===== config.mk =====
export PLATFORM = asap7
export DESIGN_NAME = shift_counter_ctrl
export DESIGN_NICKNAME = d
export VERILOG_FILES = /design/src/rtl/shift_counter_pkg.sv /design/src/rtl/shift_counter_ctrl_core.sv /design/src/rtl/shift_counter_ctrl.sv
export SDC_FILE = /design/constraint.sdc
export NUM_CORES = 1
export LEC_CHECK = 0
export ABC_CLOCK_PERIOD_IN_PS = 190
export CORE_MARGIN = 1
export CORE_UTILIZATION = 61
export CORNER = BC
export DETAILED_ROUTE_END_ITERATION = 8
export DONT_BUFFER_PORTS = 1
export HOLD_SLACK_MARGIN = 6.0
export PLACE_DENSITY = 0.77
export SKIP_CTS_REPAIR_TIMING = 1
export SLEW_MARGIN = 20
export SYNTH_ARGS = -nofsm -noshare
export SYNTH_HDL_FRONTEND = slang
export SYNTH_SLANG_ARGS = --single-unit
export TNS_END_PERCENT = 5

===== constraint.sdc =====
# times in ps, capacitances in fF
create_clock -name Clock -period 190 [get_ports Clock]
set_input_delay 38 -clock Clock [delete_from_list [all_inputs] [get_ports Clock]]
set_output_delay 38 -clock Clock [all_outputs]
set_load 10 [all_outputs]

===== src/rtl/shift_counter_pkg.sv =====
// Shared types and pure helpers for the bounded-run Johnson/ring counter.
package shift_counter_pkg;

    // Widest counter the helper functions handle; callers zero-extend into this width.
    localparam int unsigned MAX_W = 32;

    localparam logic MODE_JOHNSON = 1'b0;
    localparam logic MODE_RING    = 1'b1;
    localparam logic DIR_LEFT     = 1'b0;
    localparam logic DIR_RIGHT    = 1'b1;

    typedef enum logic [1:0] {
        ST_IDLE = 2'd0,
        ST_RUN  = 2'd1,
        ST_DONE = 2'd2
    } state_t;

    // One shift step of a w-bit counter held in the low bits of q (upper bits zero).
    // Johnson feeds back the inverted outgoing bit, ring feeds it back unchanged.
    function automatic logic [MAX_W-1:0] next_value(
        input logic [MAX_W-1:0] q,
        input int unsigned      w,
        input logic             mode,
        input logic             dir
    );
        logic [MAX_W-1:0] res;
        logic             out_bit;
        res = '0;
        if (dir == DIR_LEFT) begin
            out_bit = q[w-1];
            res     = q << 1;
            if (w < MAX_W) begin
                res[w] = 1'b0;
            end
            res[0] = (mode == MODE_RING) ? out_bit : ~out_bit;
        end else begin
            out_bit  = q[0];
            res      = q >> 1;
            res[w-1] = (mode == MODE_RING) ? out_bit : ~out_bit;
        end
        return res;
    endfunction

    // True when exactly one bit of v is set.
    function automatic logic is_onehot(input logic [MAX_W-1:0] v);
        return (v != '0) && ((v & (v - 1'b1)) == '0);
    endfunction

endpackage


===== src/rtl/shift_counter_ctrl_core.sv =====
// WIDTH-bit counter register: parallel load or one Johnson/ring shift per enabled edge.
module shift_core
    import shift_counter_pkg::*;
#(
    parameter int unsigned WIDTH = 4
) (
    input  logic             Clock,
    input  logic             Reset,
    input  logic             i_load,
    input  logic [WIDTH-1:0] i_load_val,
    input  logic             i_shift,
    input  logic             i_mode,
    input  logic             i_dir,
    output logic [WIDTH-1:0] o_q
);

    logic [WIDTH-1:0] r_q;
    logic [MAX_W-1:0] w_q_ext;
    logic [MAX_W-1:0] w_next_ext;
    logic [WIDTH-1:0] w_next;
    logic             w_unused_hi;

    // Zero-extend the register into the helper width and apply one shift step.
    always_comb begin
        w_q_ext              = '0;
        w_q_ext[WIDTH-1:0]   = r_q;
        w_next_ext           = next_value(w_q_ext, WIDTH, i_mode, i_dir);
        w_next               = w_next_ext[WIDTH-1:0];
    end

    // Upper helper bits are always zero; folded here so they are visibly consumed.
    assign w_unused_hi = ^w_next_ext;

    // Counter register: reset clears, load wins over shift, otherwise hold.
    always_ff @(posedge Clock) begin
        if (Reset) begin
            r_q <= '0;
        end else if (i_load) begin
            r_q <= i_load_val;
        end else if (i_shift) begin
            r_q <= w_next;
        end
    end

    assign o_q = r_q;

endmodule


===== src/rtl/shift_counter_ctrl.sv =====
// Run controller: accepts a start command, performs exactly `steps` shifts with
// pause/abort handling, then pulses done. Ring starts with a bad seed pulse err.
module shift_counter_ctrl
    import shift_counter_pkg::*;
#(
    parameter int unsigned WIDTH = 4,
    parameter int unsigned CNT_W = 8
) (
    input  logic             Clock,
    input  logic             Reset,
    input  logic             start,
    input  logic             mode,
    input  logic             dir,
    input  logic [CNT_W-1:0] steps,
    input  logic [WIDTH-1:0] seed,
    input  logic             pause,
    input  logic             abort,
    output logic             busy,
    output logic             done,
    output logic             err,
    output logic [WIDTH-1:0] Count_out
);

    localparam logic [CNT_W-1:0] CNT_ONE = CNT_W'(1);

    state_t           r_state;
    state_t           w_state_nxt;
    logic             r_mode;
    logic             r_dir;
    logic [CNT_W-1:0] r_remaining;
    logic             r_busy;
    logic             r_done;
    logic             r_err;

    logic [MAX_W-1:0] w_seed_ext;
    logic             w_seed_ok;
    logic             w_accept;
    logic             w_reject;
    logic             w_shift;
    logic [WIDTH-1:0] w_load_val;

    // Seed validation, only meaningful for ring-mode starts.
    always_comb begin
        w_seed_ext            = '0;
        w_seed_ext[WIDTH-1:0] = seed;
        w_seed_ok             = is_onehot(w_seed_ext);
    end

    // Johnson runs always begin from zero; ring runs begin from the seed.
    assign w_load_val = (mode == MODE_RING) ? seed : '0;

    // State register.
    always_ff @(posedge Clock) begin
        if (Reset) begin
            r_state <= ST_IDLE;
        end else begin
            r_state <= w_state_nxt;
        end
    end

    // Next-state and per-edge control decode; RUN priority is abort > pause > shift.
    always_comb begin
        w_state_nxt = r_state;
        w_accept    = 1'b0;
        w_reject    = 1'b0;
        w_shift     = 1'b0;
        case (r_state)
            ST_IDLE: begin
                if (start) begin
                    if ((mode == MODE_RING) && !w_seed_ok) begin
                        w_reject = 1'b1;
                    end else begin
                        w_accept    = 1'b1;
                        w_state_nxt = (steps == '0) ? ST_DONE : ST_RUN;
                    end
                end
            end
            ST_RUN: begin
                if (abort) begin
                    w_state_nxt = ST_IDLE;
                end else if (!pause) begin
                    w_shift = 1'b1;
                    if (r_remaining == CNT_ONE) begin
                        w_state_nxt = ST_DONE;
                    end
                end
            end
            ST_DONE: begin
                w_state_nxt = ST_IDLE;
            end
            default: begin
                w_state_nxt = ST_IDLE;
            end
        endcase
    end

    // Command capture, remaining-step countdown and registered status outputs.
    always_ff @(posedge Clock) begin
        if (Reset) begin
            r_mode      <= MODE_JOHNSON;
            r_dir       <= DIR_LEFT;
            r_remaining <= '0;
            r_busy      <= 1'b0;
            r_done      <= 1'b0;
            r_err       <= 1'b0;
        end else begin
            if (w_accept) begin
                r_mode      <= mode;
                r_dir       <= dir;
                r_remaining <= steps;
            end else if (w_shift) begin
                r_remaining <= r_remaining - CNT_ONE;
            end
            r_busy <= (w_state_nxt == ST_RUN);
            r_done <= (w_state_nxt == ST_DONE);
            r_err  <= w_reject;
        end
    end

    shift_core #(
        .WIDTH (WIDTH)
    ) u_core (
        .Clock      (Clock),
        .Reset      (Reset),
        .i_load     (w_accept),
        .i_load_val (w_load_val),
        .i_shift    (w_shift),
        .i_mode     (r_mode),
        .i_dir      (r_dir),
        .o_q        (Count_out)
    );

    assign busy = r_busy;
    assign done = r_done;
    assign err  = r_err;

endmodule


==> qor_table.md, run 1 <==
| Item | This run | Unit |
|:---|:---|:---|
| Status | complete, no violations | - |
| Worst slew margin | 0.741 | - |
| Number of global-route vias before repair | 1,212 | - |
| Arr. time, crit path | 204 | ps |
| Share of the cycle needed by the critical path after routing | 0.935 | - |
| Worst Tran Pin Value | 83.0 | ps |
| Synthesis-stage register bit count | 17 | - |
| Yosys warning total | 1 | - |
| Global route overflow | 0 | - |
| Power density relative to cell area | 18,500 | nW/um2 |
| Number of nets in the final layout | 163 | - |
| Leakage component of the power | 11.2 | nW |
| Antenna cells | 0 | - |
| Mapped Nets | 152 | - |
| Violation count after the first detailed-route iteration | 70 | - |
| Maximum vdd drop | 9.78 | mV |
| Per-cell routed wire length | 1.91 | um |
| Number of sinks handled by clock tree synthesis | 17 | - |
| Kind of critical path | reg -> reg | - |
| Highest Clock Rate | 5630 | MHz |
| H-Tree Level Count | 1 | - |
| Fraction of final layout cells sized beyond drive strength 1 | 0.322 | - |
| Chip height | 7.17 | um |
| Required time of the worst setup path | 217 | ps |
| Total via count in the routed design | 1,300 | - |
| Final count of hold timing violations | 0 | - |
| Max Root-Sink Buffers | 2 | - |
| Estimated wirelength of the detail-placed design | 250 | um |
| Post-placement cell area | 17.5 | um2 |
| Maximum number of pins on one net before global-route repair | 19 | - |
| Count of maximum capacitance violations | 0 | - |
| Combinational group share of total power | 0.303 | - |
| Crit Path Max Fanout | 18 | - |
| Cells along the critical path | AND3x1, OA21x2, AND4x1, OR2x2 | - |
| Horiz. Die Dim | 7.17 | um |
| Setup_tns | 0 | ps |
| Root buffer cell | BUFx2_ASAP7_75t_R | - |
| Final core area utilization | 0.723 | - |
| Share of flip-flops with an asynchronous set or reset after synthesis | 0 | - |
| Top-Level Pins | 26 | - |
| Initial DRT Pass Iterations | 2 | - |
| Top cells by area, synth | DFFHQNx1_ASAP7_75t_R, AND3x1_ASAP7_75t_R, INVx1_ASAP7_75t_R | - |
| Yosys cell types | 31 | - |
| Cell family with the largest share of critical-path delay | simple AND/OR/NAND/NOR gates | - |
| Setup repair after global routing missed its margin | no | - |
| P_sw | 0.000107 | W |
| Placer's final routability congestion estimate | 0.525 | - |
| Sw Ratio | 0.319 | - |
| Internal Pwr Total | 0.000227 | W |
| Final worst hold slack | 11.3 | ps |
| Final critical delay including setup and external delays | 178 | ps |
| Starting density of the core | 0.655 | - |
| Sequential element share of the synthesized area | 0.304 | - |
| Share of total power in the clock network | 0.218 | - |
| Quantity of I/O buffers inserted on ports | 0 | - |
| Highest-delay cell along the critical path | DFFHQNx1_ASAP7_75t_R | - |
| Critical path's largest stage delay | 56 | ps |
| Global Route Usage Sum | 0.0840 | - |
| Number of routed nets with antenna violations | 0 | - |
| Worst-case clock skew | 2.22 | ps |
| Final wirelength | 341 | um |
| Capturing element type of the critical path | flip-flop | - |
| Core area | 24.9 | um2 |
| Total DRC errors in the routed layout | 0 | - |
| Post-synthesis cell count | 133 | - |
| Reg-to-reg startpoint | r_state[1] | - |
| Setup-violating endpoint count in the final report | 0 | - |
| Post-synthesis instance area | 16.3 | um2 |
| Die ar. | 51.5 | um2 |
| Clock slew seen by the registers of the worst setup and hold paths | 23 | ps |
| Top FF cell, synth | DFFHQNx1_ASAP7_75t_R | - |
| Final Instance Count excl. Fillers | 179 | - |
| Avg Cell Area, Syn | 0.123 | um2 |
| Max-slew violations | 0 | - |
| Top library cells by usage in the layout, fill and taps aside | INVx1_ASAP7_75t_R, DFFHQNx1_ASAP7_75t_R, AND3x1_ASAP7_75t_R | - |
| Final Instance Area | 18.0 | um2 |
| Tightest Hold Check Type | in -> reg | - |
| Number of buffers and inverters on the critical path | 0 | - |
| Sequential power share | 0.478 | - |
| Number of CTS-inserted buffers | 3 | - |
| Synthesis-to-finish area growth | 10.4 | % |
| CP Launch Point | r_state[1] | - |
| Kind of start point of the critical path | flip-flop | - |
| Wire length of the first global-routing pass | 537 | um |
| Clock network latency to the later pin of the worst-skew pair | 33 | ps |
| Clock tree from TritonCTS | done | - |
| Share of the synthesized area in the top cell type | 0.304 | - |
| Synth area leader | DFFHQNx1_ASAP7_75t_R | - |
| Critical hold path startpoint | steps[0] | - |
| Ratio of routed vias to standard cells | 7.26 | - |
| Cell Rows | 18 | - |
| Number of cells after detailed placement | 171 | - |
| Most common cell after layout, fill and taps aside | INVx1_ASAP7_75t_R | - |
path summary, 6_finish.rpt:
check / cells past startpoint / slack [ps] / end
setup / recovery: 4 / 12 / u_core.o_q[3]
hold / removal: 1 / 11 / r_remaining[0]
setup reg to reg: 4 / 12 / u_core.o_q[3]
hold reg to reg: 2 / 51 / r_remaining[6]
cell families (layout without fill, tap and decap cells):
family | count (synthesis) | count (layout) | share of synthesized area
AOI/OAI and AO/OA | 38 | 38 | 0.285
xor gates and xnor gates | 6 | 6 | 0.0598
DFF | 17 | 17 | 0.304
and+or+nand+nor | 46 | 46 | 0.262
buffers and inverters | 26 | 36 | 0.0902
area by class of cell:
type / count / area [um2]
multi-input combinational: 90 / 9.90
fill: 140 / 6.90
sequential: 17 / 4.96
tap: 36 / 1.05
inverter: 21 / 0.933
timing repair buffer: 11 / 0.904
clock buffer: 4 / 0.292
through the flow:
step	setup WS (ps)	total power, W
finish	12.4	0.000334
floorplan	9.48	0.000256
global route	6.86	0.000343
detailed placement	10.1	0.000262
global placement	12.1	0.000261
CTS	14.1	0.000330
cell usage after synthesis (2+ instances only):
cell type / number
INVx1_ASAP7_75t_R: 21
DFFHQNx1_ASAP7_75t_R: 17
AND3x1_ASAP7_75t_R: 14
OA21x2_ASAP7_75t_R: 9
AO21x1_ASAP7_75t_R: 6
OR3x1_ASAP7_75t_R: 6
OR2x2_ASAP7_75t_R: 5
XNOR2x2_ASAP7_75t_R: 5
BUFx2_ASAP7_75t_R: 4
NOR2x1_ASAP7_75t_R: 4
OA211x2_ASAP7_75t_R: 4
AND2x2_ASAP7_75t_R: 3
AND5x1_ASAP7_75t_R: 3
AO32x1_ASAP7_75t_R: 3
AOI211x1_ASAP7_75t_R: 3
AOI21x1_ASAP7_75t_R: 3
NAND2x1_ASAP7_75t_R: 3
AND4x1_ASAP7_75t_R: 2
AO221x1_ASAP7_75t_R: 2
AO22x1_ASAP7_75t_R: 2
AOI22x1_ASAP7_75t_R: 2
OR4x1_ASAP7_75t_R: 2
OR5x1_ASAP7_75t_R: 2
per-layer routing:
layer / wire, um / global-route usage / share of wire / vias to the layer above
M1: - / - / - / 501
M2: 127 / 0.193 / 0.37 / 689
M3: 152 / 0.152 / 0.45 / 92
M4: 42 / 0.0306 / 0.12 / 18
M5: 19 / 0.0389 / 0.056 / 0
M6: 0 / 0 / 0 / 0
M7: 0 / 0 / 0 / -
flip-flops by register name (all words and copies together) (netlist names):
| signal | cells |
|---|---|
| r_remaining | 8 |
| u_core.o_q | 4 |
| busy | 1 |
| err | 1 |
| r_dir | 1 |
| r_mode | 1 |
| r_state | 1 |
power groups by stage:
stage | logic (W) | registers [W] | clock network [W]
2_1_floorplan | 0.0000920 | 0.000164 | 0
3_3_place_gp | 0.0000963 | 0.000165 | 0
3_5_place_dp | 0.0000971 | 0.000165 | 0
4_1_cts | 0.0000975 | 0.000160 | 0.0000730
5_1_grt | 0.000105 | 0.000161 | 0.0000774
6_report | 0.000101 | 0.000160 | 0.0000730
(Power assumes the default switching activity.)
==> inputs of run 2 (changes only) <==
--- a/config.mk
+++ b/config.mk
@@ -13,6 +13,7 @@
 export DONT_BUFFER_PORTS = 1
 export HOLD_SLACK_MARGIN = 6.0
 export PLACE_DENSITY = 0.77
+export RECOVER_POWER = 50
 export SKIP_CTS_REPAIR_TIMING = 1
 export SLEW_MARGIN = 20
 export SYNTH_ARGS = -nofsm -noshare
==> run 2 against run 1 <==
  * Non-clock buffer count is the same
  * Sequential cell count did not move
  * Register-to-register slack about the same
  * Sequential power about the same
  * Critical path type unchanged
  * Critical endpoint unchanged
==> qor_table.md, run 2 (same netlist as run 1, synthesis figures left out) <==
| Item | This run | Unit |
|:---|:---|:---|
| Die ar. | 51.5 | um2 |
| Number of routed nets with antenna violations | 0 | - |
| Per-cell routed wire length | 1.91 | um |
| Final count of hold timing violations | 0 | - |
| Max-slew violations | 0 | - |
| Number of CTS-inserted buffers | 3 | - |
| Max Root-Sink Buffers | 2 | - |
| Sequential power share | 0.479 | - |
| Crit Path Max Fanout | 18 | - |
| Share of the cycle needed by the critical path after routing | 0.935 | - |
| Estimated wirelength of the detail-placed design | 250 | um |
| Share of total power in the clock network | 0.219 | - |
| Chip height | 7.17 | um |
| Capturing element type of the critical path | flip-flop | - |
| Highest Clock Rate | 5630 | MHz |
| Worst-case clock skew | 2.32 | ps |
| Sw Ratio | 0.320 | - |
| Starting density of the core | 0.655 | - |
| Clock slew seen by the registers of the worst setup and hold paths | 23 | ps |
| Initial DRT Pass Iterations | 2 | - |
| Number of sinks handled by clock tree synthesis | 17 | - |
| Cell depth of the worst flop-to-flop path | 4 | - |
| Internal Pwr Total | 0.000227 | W |
| Setup-violating endpoint count in the final report | 0 | - |
| Clock tree from TritonCTS | done | - |
| Final wirelength | 341 | um |
| Violation count after the first detailed-route iteration | 71 | - |
| Reg-to-reg startpoint | r_state[1] | - |
| Maximum number of pins on one net before global-route repair | 19 | - |
| Kind of start point of the critical path | flip-flop | - |
| Top library cells by usage in the layout, fill and taps aside | INVx1_ASAP7_75t_R, DFFHQNx1_ASAP7_75t_R, AND3x1_ASAP7_75t_R | - |
| Final worst hold slack | 11.1 | ps |
| Total DRC errors in the routed layout | 0 | - |
| Horiz. Die Dim | 7.17 | um |
| Arr. time, crit path | 204 | ps |
| P_sw | 0.000107 | W |
| Setup_tns | 0 | ps |
| Worst-case hold path end point | r_remaining[0] | - |
| Number of nets in the final layout | 163 | - |
| Ratio of routed vias to standard cells | 7.25 | - |
| Global route overflow | 0 | - |
| Critical hold path startpoint | steps[0] | - |
| Worst Tran Pin Value | 82.1 | ps |
| Number of flip-flops under the largest register name | 8 | - |
| Clock network latency to the later pin of the worst-skew pair | 33 | ps |
| Kind of critical path | reg -> reg | - |
| Reg-to-reg endpoint | u_core.o_q[3] | - |
| Wire length of the first global-routing pass | 537 | um |
| Antenna cells | 0 | - |
| Core area | 24.9 | um2 |
| Leakage component of the power | 11.2 | nW |
| Synthesis-to-finish area growth | 10.3 | % |
| Top-Level Pins | 26 | - |
| Quantity of I/O buffers inserted on ports | 0 | - |
| Global Route Usage Sum | 0.0840 | - |
| Power density relative to cell area | 18,600 | nW/um2 |
| Worst slew margin | 0.743 | - |
| Final critical delay including setup and external delays | 178 | ps |
| H-Tree Level Count | 1 | - |
| Cell Rows | 18 | - |
| Combinational group share of total power | 0.302 | - |
| Maximum vdd drop | 9.78 | mV |
| Total via count in the routed design | 1,298 | - |
| Root buffer cell | BUFx2_ASAP7_75t_R | - |
| Placer's final routability congestion estimate | 0.525 | - |
| Largest Register | r_remaining | - |
| Required time of the worst setup path | 217 | ps |
| Number of stages on the worst hold path | 1 | - |
| Most common cell after layout, fill and taps aside | INVx1_ASAP7_75t_R | - |
| Tightest Hold Check Type | in -> reg | - |
| Register-to-register path setup slack | 12 | ps |
| Status | complete, no violations | - |
| Count of maximum capacitance violations | 0 | - |
| Fraction of final layout cells sized beyond drive strength 1 | 0.322 | - |
| Number of global-route vias before repair | 1,212 | - |
| Setup repair after global routing missed its margin | no | - |
==> run 2: changes by cell type in the layout (fill, tap and decap cells not counted) <==
cell | before | now
BUFx3_ASAP7_75t_R | 7 | 5
BUFx2_ASAP7_75t_R | 8 | 10
==> run 2: per-stage QoR <==
step	setup WS [ps]	instance area, um2	std cells	total power, W	util
global route	6.86	18.0	179	0.000342	0.722
floorplan	9.48	16.3	133	0.000256	-
finish	12.4	18.0	179	0.000334	0.722
CTS	14.1	17.7	175	0.000330	0.712
detailed placement	10.1	17.5	171	0.000262	0.700
global placement	12.1	17.5	171	0.000261	0.700
==> run 2: metal layers <==
metal  wire length [um]  global-route usage  up-vias
M1                    -                   -      501
M7                    0                   0        -
M6                    0                   0        0
M5                   19              0.0389        0
M2                  126               0.193      684
M3                  152               0.152       95
M4                   43              0.0306       18
==> run 2: how the worst max path moves through the flow <==
stage | cells past startpoint | endpoint | startpoint | slack (ps)
2_1_floorplan | 6 | r_remaining[1] | r_state[1] | 9
3_3_place_gp | 4 | r_remaining[4] | r_state[1] | 12
3_5_place_dp | 4 | r_remaining[4] | r_state[1] | 10
4_1_cts | 4 | r_state[1] | r_state[1] | 14
5_1_grt | 4 | r_remaining[4] | r_state[1] | 7
6_report | 4 | u_core.o_q[3] | r_state[1] | 12
==> run 2: power groups by stage <==
stage / Sequential (W) / Clock (W) / Combinational, W
finish: 0.000160 / 0.0000733 / 0.000101
global route: 0.000161 / 0.0000774 / 0.000104
CTS: 0.000160 / 0.0000730 / 0.0000975
detailed placement: 0.000165 / 0 / 0.0000971
global placement: 0.000165 / 0 / 0.0000963
floorplan: 0.000164 / 0 / 0.0000920
==> run 2: final cells by class <==
cell class	instances	area [um2]
clock buffer	4	0.292
fill	142	6.93
tap	36	1.05
inverter	21	0.933
timing repair buffer	11	0.875
multi-input combinational	90	9.90
sequential	17	4.96
==> run 2: worst max-delay path, cell delays in order (launching register included) <==
cell and delay (ps):
DFFHQNx1_ASAP7_75t_R 56, AND3x1_ASAP7_75t_R 32, OA21x2_ASAP7_75t_R 38, AND4x1_ASAP7_75t_R 25
OR2x2_ASAP7_75t_R 14
==> inputs of run 3 (changes only) <==
--- a/config.mk
+++ b/config.mk
@@ -6,13 +6,15 @@
 export NUM_CORES = 1
 export LEC_CHECK = 0
 export ABC_CLOCK_PERIOD_IN_PS = 190
+export CELL_PAD_IN_SITES_DETAIL_PLACEMENT = 1
+export CELL_PAD_IN_SITES_GLOBAL_PLACEMENT = 2
 export CORE_MARGIN = 1
-export CORE_UTILIZATION = 61
+export CORE_UTILIZATION = 39
 export CORNER = BC
 export DETAILED_ROUTE_END_ITERATION = 8
 export DONT_BUFFER_PORTS = 1
 export HOLD_SLACK_MARGIN = 6.0
-export PLACE_DENSITY = 0.77
+export PLACE_DENSITY = 0.78
 export RECOVER_POWER = 50
 export SKIP_CTS_REPAIR_TIMING = 1
 export SLEW_MARGIN = 20
==> run 3 against run 2 <==
  * Clock power rose by 92%
  * Global-route usage fell by 1.7 points
  * Highest routed layer unchanged
  * Sequential power barely moved
  * Power rose by 20%
  * Routed wire length rose by 10%
  * Largest power group unchanged
  * Register-to-register slack got worse by 5 ps
  * First-iteration DRC count fell by 61%
  * Clock skew rose by 1.0 ps
  * Critical endpoint is now r_remaining[4]
  * Cell area rose by 3.2%
  * Critical path depth did not move
  * Worst hold slack got worse by 0.21 ps
==> qor_table.md, run 3 (same netlist as run 1, synthesis figures left out) <==
| Item | This run | Unit |
|:---|:---|:---|
| Post-placement cell area | 17.7 | um2 |
| Internal Pwr Total | 0.000289 | W |
| Chip height | 8.47 | um |
| Worst slew margin | 0.743 | - |
| Final worst hold slack | 10.9 | ps |
| Count of filler cells inserted in the layout | 286 | - |
| Worst-case clock skew | 3.33 | ps |
| Global Route Usage Sum | 0.0670 | - |
| Share of the cycle needed by the critical path after routing | 0.961 | - |
| Sum of M4 wire segment lengths after detailed routing | 32 | um |
| Placer's final routability congestion estimate | 0.485 | - |
| Crit Path Max Fanout | 18 | - |
| Ratio of routed vias to standard cells | 6.68 | - |
| Wire length of the first global-routing pass | 580 | um |
| Clock tree from TritonCTS | done | - |
| Sw Ratio | 0.278 | - |
| Quantity of I/O buffers inserted on ports | 0 | - |
| Multi-input gate area | 9.90 | um2 |
| Share of total power in the clock network | 0.351 | - |
| Violation count after the first detailed-route iteration | 28 | - |
| Top-Level Pins | 26 | - |
| Capturing element type of the critical path | flip-flop | - |
| Number of sinks handled by clock tree synthesis | 17 | - |
| Combinational group share of total power | 0.250 | - |
| Total DRC errors in the routed layout | 0 | - |
| Most common cell after layout, fill and taps aside | INVx1_ASAP7_75t_R | - |
| Fraction of final layout cells sized beyond drive strength 1 | 0.317 | - |
| Per-cell routed wire length | 1.99 | um |
| Setup_tns | 0 | ps |
| CP Launch Point | r_state[1] | - |
| Cell Rows | 23 | - |
| Setup-violating endpoint count in the final report | 0 | - |
| Total via count in the routed design | 1,255 | - |
| Number of nets in the final layout | 162 | - |
| Count of maximum capacitance violations | 0 | - |
| Estimated wirelength of the detail-placed design | 287 | um |
| H-Tree Level Count | 1 | - |
| Maximum vdd drop | 5.70 | mV |
| Worst Tran Pin Value | 82.2 | ps |
| Required time of the worst setup path | 217 | ps |
| Horiz. Die Dim | 8.47 | um |
| Final Instance Area | 18.6 | um2 |
| Top library cells by usage in the layout, fill and taps aside | INVx1_ASAP7_75t_R, DFFHQNx1_ASAP7_75t_R, AND3x1_ASAP7_75t_R | - |
| Final wirelength | 375 | um |
| Area occupied by registers | 4.96 | um2 |
| Leakage component of the power | 11.5 | nW |
| Routed length on M3 | 169 | um |
| Max-slew violations | 0 | - |
| Arr. time, crit path | 209 | ps |
| Root buffer cell | BUFx2_ASAP7_75t_R | - |
| Final critical delay including setup and external delays | 183 | ps |
| Maximum number of pins on one net before global-route repair | 19 | - |
| Number of flip-flops under the largest register name | 8 | - |
| Initial DRT Pass Iterations | 2 | - |
| Status | complete, no violations | - |
| Clock slew seen by the registers of the worst setup and hold paths | 26 | ps |
| Core area | 39.9 | um2 |
| Clock network latency to the later pin of the worst-skew pair | 35 | ps |
| Synthesis-to-finish area growth | 13.7 | % |
| Kind of critical path | reg -> reg | - |
| Setup repair after global routing missed its margin | no | - |
| Power density relative to cell area | 21,600 | nW/um2 |
| Antenna cells | 0 | - |
| Number of global-route vias before repair | 1,264 | - |
| Kind of start point of the critical path | flip-flop | - |
| Number of CTS-inserted buffers | 3 | - |
| Sequential power share | 0.399 | - |
| Critical hold path startpoint | steps[0] | - |
| Die ar. | 71.7 | um2 |
| Highest Clock Rate | 5480 | MHz |
| Global route overflow | 0 | - |
| Largest Register | r_remaining | - |
| Overall power after layout | 0.000400 | W |
| Number of routed nets with antenna violations | 0 | - |
| Max Root-Sink Buffers | 2 | - |
| Final count of hold timing violations | 0 | - |
| M2 Wirelength | 150 | um |
| P_sw | 0.000111 | W |
| Starting density of the core | 0.409 | - |
| Reg-to-reg startpoint | r_state[1] | - |
| Tightest Hold Check Type | in -> reg | - |
## run 3: cell count changes in the layout (fill, tap and decap cells not counted), sizes merged
cell / delta
BUF: -1
## run 3: cell type report
class                      count  share of cell area
tap                           46              0.0722
sequential                    17               0.267
clock buffer                   4              0.0353
multi-input combinational     90               0.533
timing repair buffer          10              0.0424
inverter                      21              0.0502
## run 3: critical path, stage by stage (launching register included)
cell and delay, ps:
DFFHQNx1_ASAP7_75t_R 56, AND3x1_ASAP7_75t_R 32, OA21x2_ASAP7_75t_R 40, AO22x1_ASAP7_75t_R 27, OA21x2_ASAP7_75t_R 16
## run 3: path summary, 6_finish.rpt
path | end | slack [ps] | depth (start not counted)
max | r_remaining[4] | 7 | 4
min | r_remaining[0] | 11 | 1
max reg2reg | r_remaining[4] | 7 | 4
min reg2reg | busy | 51 | 1
## run 3: layer usage
layer | part of all wire | vias up | global-route usage
M7 | 0 | - | 0
M6 | 0 | 0 | 0
M5 | 0.059 | 0 | 0.0239
M4 | 0.085 | 17 | 0.0324
M3 | 0.45 | 72 | 0.130
M2 | 0.40 | 668 | 0.141
M1 | - | 498 | -
## run 3: metrics by stage
step,utilization,setup slack (ps),instances
global route,0.465,0.871,188
finish,0.465,7.45,188
detailed placement,0.442,2.31,180
CTS,0.459,8.33,184
floorplan,-,9.48,133
global placement,0.442,4.52,180
## run 3: power groups by stage
stage               clock network, W  registers, W  logic (W)
floorplan                          0      0.000164  0.0000920
global placement                   0      0.000165  0.0000964
detailed placement                 0      0.000165  0.0000976
CTS                         0.000142      0.000160  0.0000978
global route                0.000146      0.000161   0.000104
finish                      0.000141      0.000160   0.000100
